<file path="src/rtl/sha_uart_pkg.sv">
// Shared definitions for the SHA-256 <-> UART message path.
// Holds the digest geometry, the unpacker state encoding and the byte-index split.
package sha_uart_pkg;

  localparam int DIGEST_WORDS = 8;
  localparam int DIGEST_BYTES = 32;
  localparam int BYTE_IDX_W   = 5;
  localparam int WORD_IDX_W   = 3;

  typedef enum logic [2:0] {
    ST_IDLE    = 3'd0,
    ST_LOAD    = 3'd1,
    ST_ISSUE   = 3'd2,
    ST_WAIT_TX = 3'd3,
    ST_DONE    = 3'd4
  } unpack_state_t;

  typedef struct packed {
    logic [WORD_IDX_W-1:0] word;
    logic [1:0]            lane;
  } byte_sel_t;

  // Big-endian byte order: byte k comes from word k/4, lane 0 is the word's MSB.
  function automatic byte_sel_t byte_sel(input logic [BYTE_IDX_W-1:0] idx);
    byte_sel_t s;
    s.word = idx[BYTE_IDX_W-1:2];
    s.lane = idx[1:0];
    return s;
  endfunction

endpackage

</file>
<file path="src/rtl/digest_byte_mux.sv">
// Selects one big-endian byte out of the buffered digest words.
// Pure combinational; the caller registers the result.
module digest_byte_mux
  import sha_uart_pkg::*;
#(
  parameter int DATA_WIDTH = 32,
  parameter int WORDS      = DIGEST_WORDS
) (
  input  logic [WORDS-1:0][DATA_WIDTH-1:0] i_buf,
  input  logic [BYTE_IDX_W-1:0]            i_byte_idx,
  output logic [7:0]                       o_byte
);

  byte_sel_t             w_sel;
  logic [DATA_WIDTH-1:0] w_word;

  always_comb begin
    w_sel  = byte_sel(i_byte_idx);
    w_word = i_buf[w_sel.word];
    o_byte = 8'h00;
    case (w_sel.lane)
      2'd0:    o_byte = w_word[DATA_WIDTH-1  -: 8];
      2'd1:    o_byte = w_word[DATA_WIDTH-9  -: 8];
      2'd2:    o_byte = w_word[DATA_WIDTH-17 -: 8];
      default: o_byte = w_word[DATA_WIDTH-25 -: 8];
    endcase
  end

endmodule

</file>
<file path="src/rtl/digest_unpacker.sv">
// Captures an 8-word SHA-256 digest from the core and streams it to the UART TX
// as 32 big-endian bytes, one byte per transmitter handshake.
//
//   state   | meaning
//   IDLE    | waiting for the first digest word (H0)
//   LOAD    | collecting H1..H7; aborts after LOAD_TIMEOUT idle cycles
//   ISSUE   | fetch byte[byte_cnt]; start pulse and byte appear next cycle
//   WAIT_TX | holding the byte until the transmitter reports completion
//   DONE    | one-cycle completion pulse, then back to IDLE
module digest_unpacker
  import sha_uart_pkg::*;
#(
  parameter int DATA_WIDTH   = 32,
  parameter int WORDS        = DIGEST_WORDS,
  parameter int LOAD_TIMEOUT = 64
) (
  input  logic                  clk,
  input  logic                  rst_n,
  input  logic [DATA_WIDTH-1:0] core_word_in,
  input  logic                  core_dv_in,
  output logic                  core_ready_out,
  output logic [7:0]            tx_byte_out,
  output logic                  tx_dv_out,
  input  logic                  tx_done_in,
  output logic                  busy_out,
  output logic                  done_out,
  output logic                  err_out
);

  localparam int                    TW         = $clog2(LOAD_TIMEOUT + 1);
  localparam int                    WIDX       = $clog2(WORDS);
  localparam logic [TW-1:0]         TIMEOUT_TC = TW'(LOAD_TIMEOUT);
  localparam logic [3:0]            LAST_WORD  = 4'(WORDS - 1);
  localparam logic [BYTE_IDX_W-1:0] LAST_BYTE  = BYTE_IDX_W'(DIGEST_BYTES - 1);

  unpack_state_t                   r_state;
  logic [WORDS-1:0][DATA_WIDTH-1:0] r_buf;
  logic [3:0]                      r_word_cnt;
  logic [BYTE_IDX_W-1:0]           r_byte_cnt;
  logic [TW-1:0]                   r_timer;
  logic [7:0]                      r_tx_byte;
  logic                            r_tx_dv;
  logic                            r_err;
  logic [7:0]                      w_byte;

  digest_byte_mux #(
    .DATA_WIDTH (DATA_WIDTH),
    .WORDS      (WORDS)
  ) u_byte_mux (
    .i_buf      (r_buf),
    .i_byte_idx (r_byte_cnt),
    .o_byte     (w_byte)
  );

  always_ff @(posedge clk or negedge rst_n) begin
    if (!rst_n) begin
      r_state    <= ST_IDLE;
      r_buf      <= '0;
      r_word_cnt <= '0;
      r_byte_cnt <= '0;
      r_timer    <= '0;
      r_tx_byte  <= '0;
      r_tx_dv    <= 1'b0;
      r_err      <= 1'b0;
    end else begin
      r_tx_dv <= 1'b0;
      r_err   <= 1'b0;
      case (r_state)
        ST_IDLE: begin
          r_timer <= '0;
          if (core_dv_in) begin
            r_buf[0]   <= core_word_in;
            r_word_cnt <= 4'd1;
            r_state    <= ST_LOAD;
          end
        end
        ST_LOAD: begin
          // Timeout wins over a word arriving on the terminal-count cycle.
          if (r_timer == TIMEOUT_TC) begin
            r_err      <= 1'b1;
            r_buf      <= '0;
            r_word_cnt <= '0;
            r_timer    <= '0;
            r_state    <= ST_IDLE;
          end else if (core_dv_in) begin
            r_buf[r_word_cnt[WIDX-1:0]] <= core_word_in;
            r_word_cnt                  <= r_word_cnt + 4'd1;
            r_timer                     <= '0;
            if (r_word_cnt == LAST_WORD) begin
              r_byte_cnt <= '0;
              r_state    <= ST_ISSUE;
            end
          end else if (r_timer != TIMEOUT_TC) begin
            r_timer <= r_timer + 1'b1;
          end
        end
        ST_ISSUE: begin
          r_timer   <= '0;
          r_tx_byte <= w_byte;
          r_tx_dv   <= 1'b1;
          r_state   <= ST_WAIT_TX;
        end
        ST_WAIT_TX: begin
          r_timer <= '0;
          if (tx_done_in) begin
            if (r_byte_cnt == LAST_BYTE) begin
              r_state <= ST_DONE;
            end else begin
              r_byte_cnt <= r_byte_cnt + 1'b1;
              r_state    <= ST_ISSUE;
            end
          end
        end
        ST_DONE: begin
          r_timer    <= '0;
          r_word_cnt <= '0;
          r_state    <= ST_IDLE;
        end
        default: r_state <= ST_IDLE;
      endcase
    end
  end

  assign core_ready_out = (r_state == ST_IDLE) || (r_state == ST_LOAD);
  assign busy_out       = (r_state != ST_IDLE);
  assign done_out       = (r_state == ST_DONE);
  assign tx_dv_out      = r_tx_dv;
  assign tx_byte_out    = r_tx_byte;
  assign err_out        = r_err;

endmodule
</file>
<file path="config.mk">
export PLATFORM = asap7
export DESIGN_NAME = digest_unpacker
export DESIGN_NICKNAME = d
export VERILOG_FILES = /design/src/rtl/sha_uart_pkg.sv /design/src/rtl/digest_byte_mux.sv /design/src/rtl/digest_unpacker.sv
export SDC_FILE = /design/constraint.sdc
export NUM_CORES = 1
export LEC_CHECK = 0
export BUFFER_PORTS_ARGS = -buffer_cell BUFx2_ASAP7_75t_R
export CAP_MARGIN = 20
export CORE_AREA = 1 1 26.7 26.9
export CORNER = BC
export DETAILED_ROUTE_END_ITERATION = 12
export DIE_AREA = 0 0 27.7 27.9
export PLACE_DENSITY = 0.6
export RECOVER_POWER = 25
export SLEW_MARGIN = 25
export SYNTH_ARGS = -nofsm -noshare
export SYNTH_HDL_FRONTEND = slang
export SYNTH_SLANG_ARGS = --single-unit
</file>
<file path="constraint.sdc">
# times in ps, capacitances in fF
create_clock -name clk -period 223 [get_ports clk]
set_input_delay 55.75 -clock clk [delete_from_list [all_inputs] [get_ports clk]]
set_output_delay 55.75 -clock clk [all_outputs]
set_load 0.5 [all_outputs]
</file>
[Word-level counts from Yosys, hierarchy flattened]
Cells that the tools add are included.
Word-level totals
  register bits: 285
  input bits: 36
  output and inout bits: 13
  word-level logic and storage cells: 91
Operators by class
  $add $sub $neg: 3
  $lt $le $gt $ge: 3
  eq/ne operators: 19
  muxes and demuxes: 34
  reduce and logical (&&, ||, !) cells: 17
Operator list (number)
  $mux W256: 2
  $bwmux W256: 1
  $bmux W32 S3: 1
  $demux W32 S3: 1
  $mux W32: 3
  $pmux W32 S2: 1
  $mux W5: 5
  $pmux W8 S3: 1
  $mux W7: 3
  $mux W3: 6
  $pmux W7 S2: 1
  $mux W4: 3
  $ne A2 B2 Y1 const B: 6
  $pmux W3 S4: 1
  $pmux W4 S3: 1
  $pmux W5 S2: 1
  $lt A3 B4 Y1 const B: 2
  $reduce_bool A2 Y1: 4
  $add A7 B1 Y7 const B: 1
  $eq A7 B7 Y1 const B: 1
  $ne A7 B7 Y1 const B: 1
  $eq A3 B2 Y1 const B: 2
  $ne A3 B3 Y1 const B: 2
  $reduce_and A3 Y1: 2
  20 further kinds: 24

[Logic depth before layout (Yosys ltp)]
Gate-level depths: netlist (run 1).
  depth in word-level cells: 8
  depth in mapped cells: 9

[Cells and area by module]
A second synthesis (run 1) with hierarchy kept.
Second synthesis, totals
  cell total of the unflattened synthesis: 1751
  area, all modules: 230.597 sq um
By module, submodules not included
  digest_unpacker: times used 1, cells each 1304, area an instance 188.067 sq um, seq. area each 108.038 sq um
  digest_byte_mux: times used 1, cells each 447, area an instance 42.530 sq um, seq. area each 0.000 sq um

[Worst setup path after synthesis (run 1)]
No wires, ideal clock.
  path type: register to register
  start point: reg r_timer[4]
  end point: reg r_buf[100] (netlist bit)
  data arrival time: 200.9 ps
  data required time: 208.3 ps
  path slack: 7.4 ps
  stages on the path, launching flop included: 8
  clock period less this slack: 215.6 ps
  path through: DFFASRHQNx1 -> AND4x1 -> AND5x2 -> BUFx12f -> AO21x2 -> BUFx6f -> AND3x1 -> AO21x2
On the way
  cells in the longest elaborated chain, start to end: 3
  elaborated cells between the ends (all ways): 4
RTL lines
  start, declared: RTL line digest_unpacker.sv:40  | logic [TW-1:0] r_timer;
  start signal, assigned: RTL line digest_unpacker.sv:94  | r_timer <= r_timer + 1'b1;
  $eq A7 B7 Y1 (*): RTL line digest_unpacker.sv:79  | if (r_timer == TIMEOUT_TC) begin
  $reduce_bool A2 Y1 (no line)
  $reduce_and A2 Y1 (no line)
  end signal, assigned by index: RTL line digest_unpacker.sv:86  | r_buf[r_word_cnt[WIDX-1:0]] <= core_word_in;
  end, declared: RTL line digest_unpacker.sv:37  | logic [WORDS-1:0][DATA_WIDTH-1:0] r_buf;
Mark *: on every way between the ends. The rest lies on a longest branch, timed or not.
A chain may end at the register's enable or synchronous reset.

[Final worst setup path (run 1)]
  start point: reg r_byte_cnt[2]
  end point: reg r_tx_byte[1] (netlist: tx_byte_out[1])
On the way
  cells in the longest elaborated chain, start to end: 3
RTL lines
  start, declared: RTL line digest_unpacker.sv:39  | logic [BYTE_IDX_W-1:0] r_byte_cnt;
  start signal, assigned: RTL line digest_unpacker.sv:109  | r_byte_cnt <= r_byte_cnt + 1'b1;
  $bmux W32 S3: RTL line digest_byte_mux.sv:19  | w_word = i_buf[w_sel.word];
  $mux W32 (not written as such): RTL line digest_byte_mux.sv:19
  $pmux W8 S3: RTL line digest_byte_mux.sv:21  | case (w_sel.lane)
  end signal, assigned: RTL line digest_unpacker.sv:99  | r_tx_byte <= w_byte;
  end, declared: RTL line digest_unpacker.sv:41  | logic [7:0] r_tx_byte;
Every way passes these cells. The select of a mux whose other input is x is not followed.

==> impl_metrics.csv, run 1 <==
group,metric,value,unit
global_route,grt_use_m4,0.0290,
global_route,grt_pass1_wl,9690,µm
yosys,postSynthRegisterBits,285,
flow_run,max_cap_viol_count,0,
final_layout,synthToLayoutAreaGrowth,16.1,%
routing,route.detailed.wl_per_inst,3.01,µm
global_route,grt_util_m2,0.245,
cts,clk-insertion-delay-late,70,ps
yosys,synth_cells,1725,
yosys,ys_dominant_reg_cell,"DFFASRHQNx1_ASAP7_75t_R",
outcome,status,"finished, violations left",
placement,routabilityCongestion,0.597,
timing,clock_skew,7.18,ps
yosys,synthArstFlopShare,1.00,
timing,finalHoldViolations,0,
die,floorplan.initialDensity,0.348,
worst_setup_path,cells_along_the_critical_path,"BUFx6f > BUFx24 > OA211x2 > OR3x1 > AO33x2 > OA31x2",
routing,drt-pass1-iter-count,4,
cts,numClockSinks,285,
yosys,ys_warn_count,1,
yosys,synth_most_common_cell,"DFFASRHQNx1_ASAP7_75t_R",
global_route,grt_max_degree,64,
final_layout,seq_area,108,µm²
final_layout,post_route_cells_drive_above_1_share,0.243,
routing,drt_iter0_drc,581,
yosys,sequential_cell_area_fraction_in_the_yosys_report,0.472,
global_route,use_m3,0.210,
final_layout,n_fill_cell,3363,
worst_setup_path,crit_path_capture_type,"flip-flop",
die,die-area,773,µm²
timing,period_minus_slack,231,ps
timing,final-max-slew-violation-count,0,
timing,worst_slack,-7.96,ps
timing,period_share,1.04,
routing,remaining_drc_errors,0,
worst_setup_path,worst-endpoint-required,287,ps
timing,rsz_0062_raised_after_global_routing,"yes",
worst_setup_path,worst_setup_path_start_kind,"flip-flop",
cts,cts-htree-levels,1,
final_layout,antenna_cells_inserted,0,
worst_setup_path,critical_path_peak_fanout,32,
cts,clock_tree.root_cell,"BUFx8_ASAP7_75t_R",
pwr,cellLeakagePower,153,nW
routing,vias_per_cell,7.73,
yosys,synth_largest_type_area_fraction,0.472,
die,floorplan.core_area,658,µm²
cts,cts_inserted_buffers,17,
yosys,avgSynthCellArea,0.133,µm²
global_route,globalRoute.busiestLayer,"M2",
placement,place.detailed.hpwl,4500,µm
outcome,failed_checks,"negative setup slack",
cts,cts_tree,"done",
routing,via_count,18000,
die,io-pin-count,49,
timing,setup_violations,69,
final_layout,multi_input_area,95.7,µm²
timing,fmax,4330,MHz
yosys,post_synth_main_area_contributors,"DFFASRHQNx1_ASAP7_75t_R (47%), AO21x1_ASAP7_75t_R (10%), AND3x1_ASAP7_75t_R (10%), INVx1_ASAP7_75t_R (5.4%), BUFx2_ASAP7_75t_R (3.9%)",
worst_setup_path,r2r_slack,-8,ps
yosys,post_synthesis_instance_area,229,µm²
worst_setup_path,critical_path.slowest_cell,"OA211x2_ASAP7_75t_R",
worst_setup_path,cpPeakStageDelay,46,ps
timing,slew-limit-headroom,0.311,
placement,numPortBuffers,48,
worst_setup_path,critical_path_class,"flip-flop to flip-flop",
routing,wirelength,7020,µm
timing,worstMarginPinSlew,221,ps
global_route,grt-ovfl-total,0,
worst_setup_path,cp_data_arrival_time,295,ps
global_route,first_global_vias,15400,
hold_path,hold_path_class,"input port to flip-flop",
yosys,synth_commonest_cells,"DFFASRHQNx1_ASAP7_75t_R (285), INVx1_ASAP7_75t_R (281), AO21x1_ASAP7_75t_R (273), AND3x1_ASAP7_75t_R (270), BUFx2_ASAP7_75t_R (121)",
final_layout,design.final.nets,2115,
die,dieWidth,27.7,µm
pwr,ir_worst_vdd,9.18,mV
timing,totalNegativeSetupSlack,-183,ps
cts,clkTransAtPathRegs,17,ps
placement,detailedPlace.worstSlack,-4.59,ps
yosys,netlist.top_cell.by_area,"DFFASRHQNx1_ASAP7_75t_R",
routing,final_antenna_net_count,0,
global_route,grt.total_usage,0.103,
die,num_rows,95,
die,floorplan.die.height,27.9,µm
yosys,post_synth_num_cell_types,38,
cts,max-clock-path-buffers,3,
pwr,cellPowerDensity,28700,mW/mm²
final_layout,final_util,0.404,
layout make-up:
type,instances,share of cell area
inverter,284,0.0472
tie,285,0.0469
clock buffer,22,0.0227
tap,238,0.0261
clock inverter,8,0.00379
sequential,285,0.407
timing repair buffer,210,0.0867
multi-input combinational,996,0.360
cell usage in the layout (no fill, tap or decap), types with 2 or more instances in the layout:
| master | n |
|---|---|
| AND3x1_ASAP7_75t_R | 269 |
| OR5x1_ASAP7_75t_R | 2 |
| AO21x1_ASAP7_75t_R | 267 |
| NAND2x2_ASAP7_75t_R | 3 |
| OA31x2_ASAP7_75t_R | 8 |
| BUFx16f_ASAP7_75t_R | 15 |
| OA21x2_ASAP7_75t_R | 9 |
| INVx1_ASAP7_75t_R | 280 |
| NAND3x1_ASAP7_75t_R | 2 |
| OR3x1_ASAP7_75t_R | 42 |
| INVx3_ASAP7_75t_R | 2 |
| AO32x1_ASAP7_75t_R | 3 |
| INVx2_ASAP7_75t_R | 3 |
| BUFx12_ASAP7_75t_R | 4 |
| OA211x2_ASAP7_75t_R | 66 |
| DFFASRHQNx1_ASAP7_75t_R | 285 |
| TIEHIx1_ASAP7_75t_R | 285 |
| AO33x2_ASAP7_75t_R | 17 |
| AND4x1_ASAP7_75t_R | 5 |
| NOR2x1_ASAP7_75t_R | 9 |
| BUFx3_ASAP7_75t_R | 67 |
| OR2x2_ASAP7_75t_R | 8 |
| AO21x2_ASAP7_75t_R | 68 |
| INVx4_ASAP7_75t_R | 3 |
| BUFx4f_ASAP7_75t_R | 2 |
| BUFx6f_ASAP7_75t_R | 73 |
| AOI22x1_ASAP7_75t_R | 34 |
| BUFx8_ASAP7_75t_R | 3 |
| NAND2x1_ASAP7_75t_R | 83 |
| AND2x2_ASAP7_75t_R | 79 |
| BUFx2_ASAP7_75t_R | 62 |
| AOI21x1_ASAP7_75t_R | 10 |
| BUFx12f_ASAP7_75t_R | 3 |
| OAI21x1_ASAP7_75t_R | 3 |
through the flow:
step / power (mW) / instances / area (µm²) / hold WS, ps
6_report: 7.64 / 2328 / 266 / 15.0
5_1_grt: 7.82 / 2328 / 266 / 13.4
4_1_cts: 7.50 / 2305 / 263 / 9.05
3_5_place_dp: 5.91 / 2263 / 254 / 46.7
3_3_place_gp: 5.89 / 2263 / 254 / 45.7
2_1_floorplan: 5.14 / 2009 / 241 / 38.8
metal layers:
layer,part of all wire,wire length [µm]
M7,0.00057,4
M6,0,0
M5,0.025,177
M4,0.14,979
M3,0.48,3390
M2,0.35,2460
timing repair:
item | 4_1_cts | 5_1_grt
hold buffers | 3 | 0
gates resized for setup | 11 | 59
setup buffers | 7 | 7
pin swaps | 5 | 8
hold endpoints to repair | 10 | 0
cloned | 2 | 17
setup endpoints to repair | 36 | 250
final timing paths:
check,from,endpoint,cells past startpoint
max,r_byte_cnt[2],tx_byte_out[1],6
min,core_word_in[10],r_buf[202],3
max reg2reg,r_byte_cnt[2],tx_byte_out[1],6
min reg2reg,r_timer[6],r_timer[6],1
max in group asynchronous,rst_n,r_buf[149],4
min in group asynchronous,rst_n,r_byte_cnt[3],3
power by group:
group	leakage [nW]	switching [mW]	internal, mW	total, mW
registers	29.3	0.280	1.96	2.24
clock network	6.60	0.739	0.788	1.53
logic	117	1.98	1.89	3.87
worst max-delay path, delay by kind of cell, from the launching register on:
kind | cells | cell delay (ps)
buf+inv | 2 | 37
simple gates | 1 | 28
flops | 1 | 43
compound gates | 3 | 95
kinds of logic (layout without fill, tap and decap cells):
group,Yosys count,in the layout,share of synthesized area
flops,285,285,0.472
compound gates,488,488,0.220
other cells,1,285,0.000191
buf+inv,443,524,0.111
simple gates,508,508,0.197
flip-flops by register name, indices dropped and copies added (netlist names):
register and count:
tx_byte_out 8, r_buf 256, r_timer 7, r_word_cnt 4, tx_dv_out 1, r_byte_cnt 5, err_out 1, r_state 3
No activity file was read; power rests on OpenSTA's default activity.
==> run 2: changes to the inputs <==
PLACE_DENSITY = 0.58   (was 0.6)
clock period = 280 ps   (was 223 ps; I/O delays follow)
==> run 2 against run 1 <==
The flow finishes with violations (max-slew violations). Largest cell class unchanged. Final area decreased by 4.3%. Register-to-register slack improved by 29 ps. Highest routed layer is now M5. Clock power decreased by 18%.
==> impl_metrics.csv, run 2 (synthesis results as in run 1) <==
group,metric,value,unit
outcome,status,"finished, violations left",
outcome,failed_checks,"max-slew violations",
final_layout,post_route_cells_drive_above_1_share,0.203,
routing,route.detailed.wl_per_inst,2.83,µm
timing,setup_violations,0,
timing,fmax,3850,MHz
worst_setup_path,critical_path_peak_fanout,22,
routing,m4_wirelength,659,µm
flow_run,max_cap_viol_count,0,
cts,clock_tree.root_cell,"BUFx8_ASAP7_75t_R",
final_layout,largest_reg_flops,256,
timing,slew-limit-headroom,-0.0238,
pwr,cellPowerDensity,22800,mW/mm²
hold_path,min_path_cells,3,
hold_path,hold_path_class,"input port to flip-flop",
global_route,first_global_vias,15000,
routing,via_count,17100,
routing,drt-pass1-iter-count,4,
timing,clock_skew,7.08,ps
die,io-pin-count,49,
final_layout,synthToLayoutAreaGrowth,11.1,%
cts,clk-insertion-delay-late,69,ps
cts,cts_tree,"done",
worst_setup_path,critical_path_class,"flip-flop to flip-flop",
pwr,cellLeakagePower,136,nW
cts,postCtsHoldBufs,1,
placement,detailedPlace.worstSlack,35.7,ps
global_route,grt_max_degree,72,
final_layout,stdcell_count,2237,
die,die-area,773,µm²
final_layout,registers.top_by_ff_count,"r_buf",
final_layout,final_util,0.387,
routing,route.m3.wl,3120,µm
timing,period_minus_slack,259,ps
die,floorplan.core_area,658,µm²
routing,drt_iter0_drc,458,
routing,remaining_drc_errors,0,
die,floorplan.die.height,27.9,µm
worst_setup_path,cp_data_arrival_time,319,ps
timing,totalNegativeSetupSlack,0,ps
final_layout,seq_area,108,µm²
pwr,ir_worst_vdd,6.95,mV
timing,worstMarginPinSlew,328,ps
pwr,power.total,5.80,mW
cts,clkTransAtPathRegs,15,ps
global_route,grt_pass1_wl,9230,µm
global_route,grt.total_usage,0.0968,
routing,wl_m2,2430,µm
worst_setup_path,crit_path_capture_type,"flip-flop",
final_layout,design.final.nets,2025,
final_layout,n_fill_cell,3331,
timing,finalHoldViolations,0,
worst_setup_path,r2r.worst_path.cells,7,
cts,max-clock-path-buffers,3,
final_layout,antenna_cells_inserted,0,
die,num_rows,95,
placement,routabilityCongestion,0.570,
die,dieWidth,27.7,µm
timing,period_share,0.927,
worst_setup_path,worst-endpoint-required,339,ps
timing,final-max-slew-violation-count,15,
worst_setup_path,worst_setup_path_start_kind,"flip-flop",
placement,place.detailed.hpwl,4050,µm
timing,rsz_0062_raised_after_global_routing,"no",
cts,cts-htree-levels,1,
placement,post-place-cells,2206,
routing,wirelength,6340,µm
routing,final_antenna_net_count,0,
cts,cts_setup_buffers,0,
placement,numPortBuffers,48,
cts,numClockSinks,285,
cts,cts_resized,0,
timing,worst_slack,20.6,ps
final_layout,layout.cells.most_common_list,"DFFASRHQNx1_ASAP7_75t_R (285), TIEHIx1_ASAP7_75t_R (285), INVx1_ASAP7_75t_R (281), AO21x1_ASAP7_75t_R (273), AND3x1_ASAP7_75t_R (270)",
cts,cts_inserted_buffers,18,
routing,vias_per_cell,7.65,
global_route,grt-ovfl-total,0,
die,floorplan.initialDensity,0.348,
final_layout,multi_input_area,95.4,µm²
## run 2: cell count changes in the layout (fill, tap and decap cells not counted), moves of 2 or more
cell                 delta
BUFx8_ASAP7_75t_R       +3
BUFx12f_ASAP7_75t_R     -3
AO21x1_ASAP7_75t_R      +6
BUFx4f_ASAP7_75t_R      -2
BUFx12_ASAP7_75t_R      -3
BUFx6f_ASAP7_75t_R     -38
NAND2x2_ASAP7_75t_R     -2
NAND2x1_ASAP7_75t_R     +2
BUFx2_ASAP7_75t_R       -4
AO21x2_ASAP7_75t_R      -6
BUFx3_ASAP7_75t_R      -38
INVx4_ASAP7_75t_R       -2
## run 2: cell type report
type,instances,share of cell area
sequential,285,0.425
multi-input combinational,996,0.375
inverter,284,0.0492
tie,285,0.0490
timing repair buffer,119,0.0458
tap,238,0.0273
clock buffer,26,0.0261
clock inverter,4,0.00252
## run 2: critical path, cell delays in order (launching register included)
cell and delay (ps):
DFFASRHQNx1_ASAP7_75t_R 51, BUFx6f_ASAP7_75t_R 22, INVx2_ASAP7_75t_R 9, BUFx3_ASAP7_75t_R 25
OA211x2_ASAP7_75t_R 44, OR3x1_ASAP7_75t_R 21, AO33x2_ASAP7_75t_R 34, OA31x2_ASAP7_75t_R 19
## run 2: per-layer routing
layer  GRT usage  share of wire  vias up
M1             -              -     5977
M2         0.237           0.38     9806
M3         0.201           0.49     1230
M4        0.0172           0.10       92
M5        0.0157          0.021        0
M6             0              0        0
M7             0              0        -
## run 2: report_power, final
| part | switching (mW) | internal [mW] | total (mW) |
|---|---|---|---|
| sequential | 0.224 | 1.56 | 1.78 |
| clock | 0.581 | 0.668 | 1.25 |
| combinational | 1.46 | 1.31 | 2.77 |
## run 2: through the flow
step / hold WS, ps / area [µm²]
floorplan: 44.0 / 241
global route: 28.7 / 254
global placement: 46.0 / 247
finish: 30.2 / 254
detailed placement: 45.2 / 247
CTS: 12.1 / 254
## run 2: path summary, 6_finish.rpt
check	from	to	slack, ps
min in group asynchronous	rst_n	r_timer[5]	50
worst min register to register	r_timer[6]	r_timer[6]	46
max in group asynchronous	rst_n	r_buf[181]	70
worst min-delay path	core_word_in[9]	r_buf[169]	30
worst max register to register	r_byte_cnt[3]	tx_byte_out[1]	21
worst max-delay path	r_byte_cnt[3]	tx_byte_out[1]	21
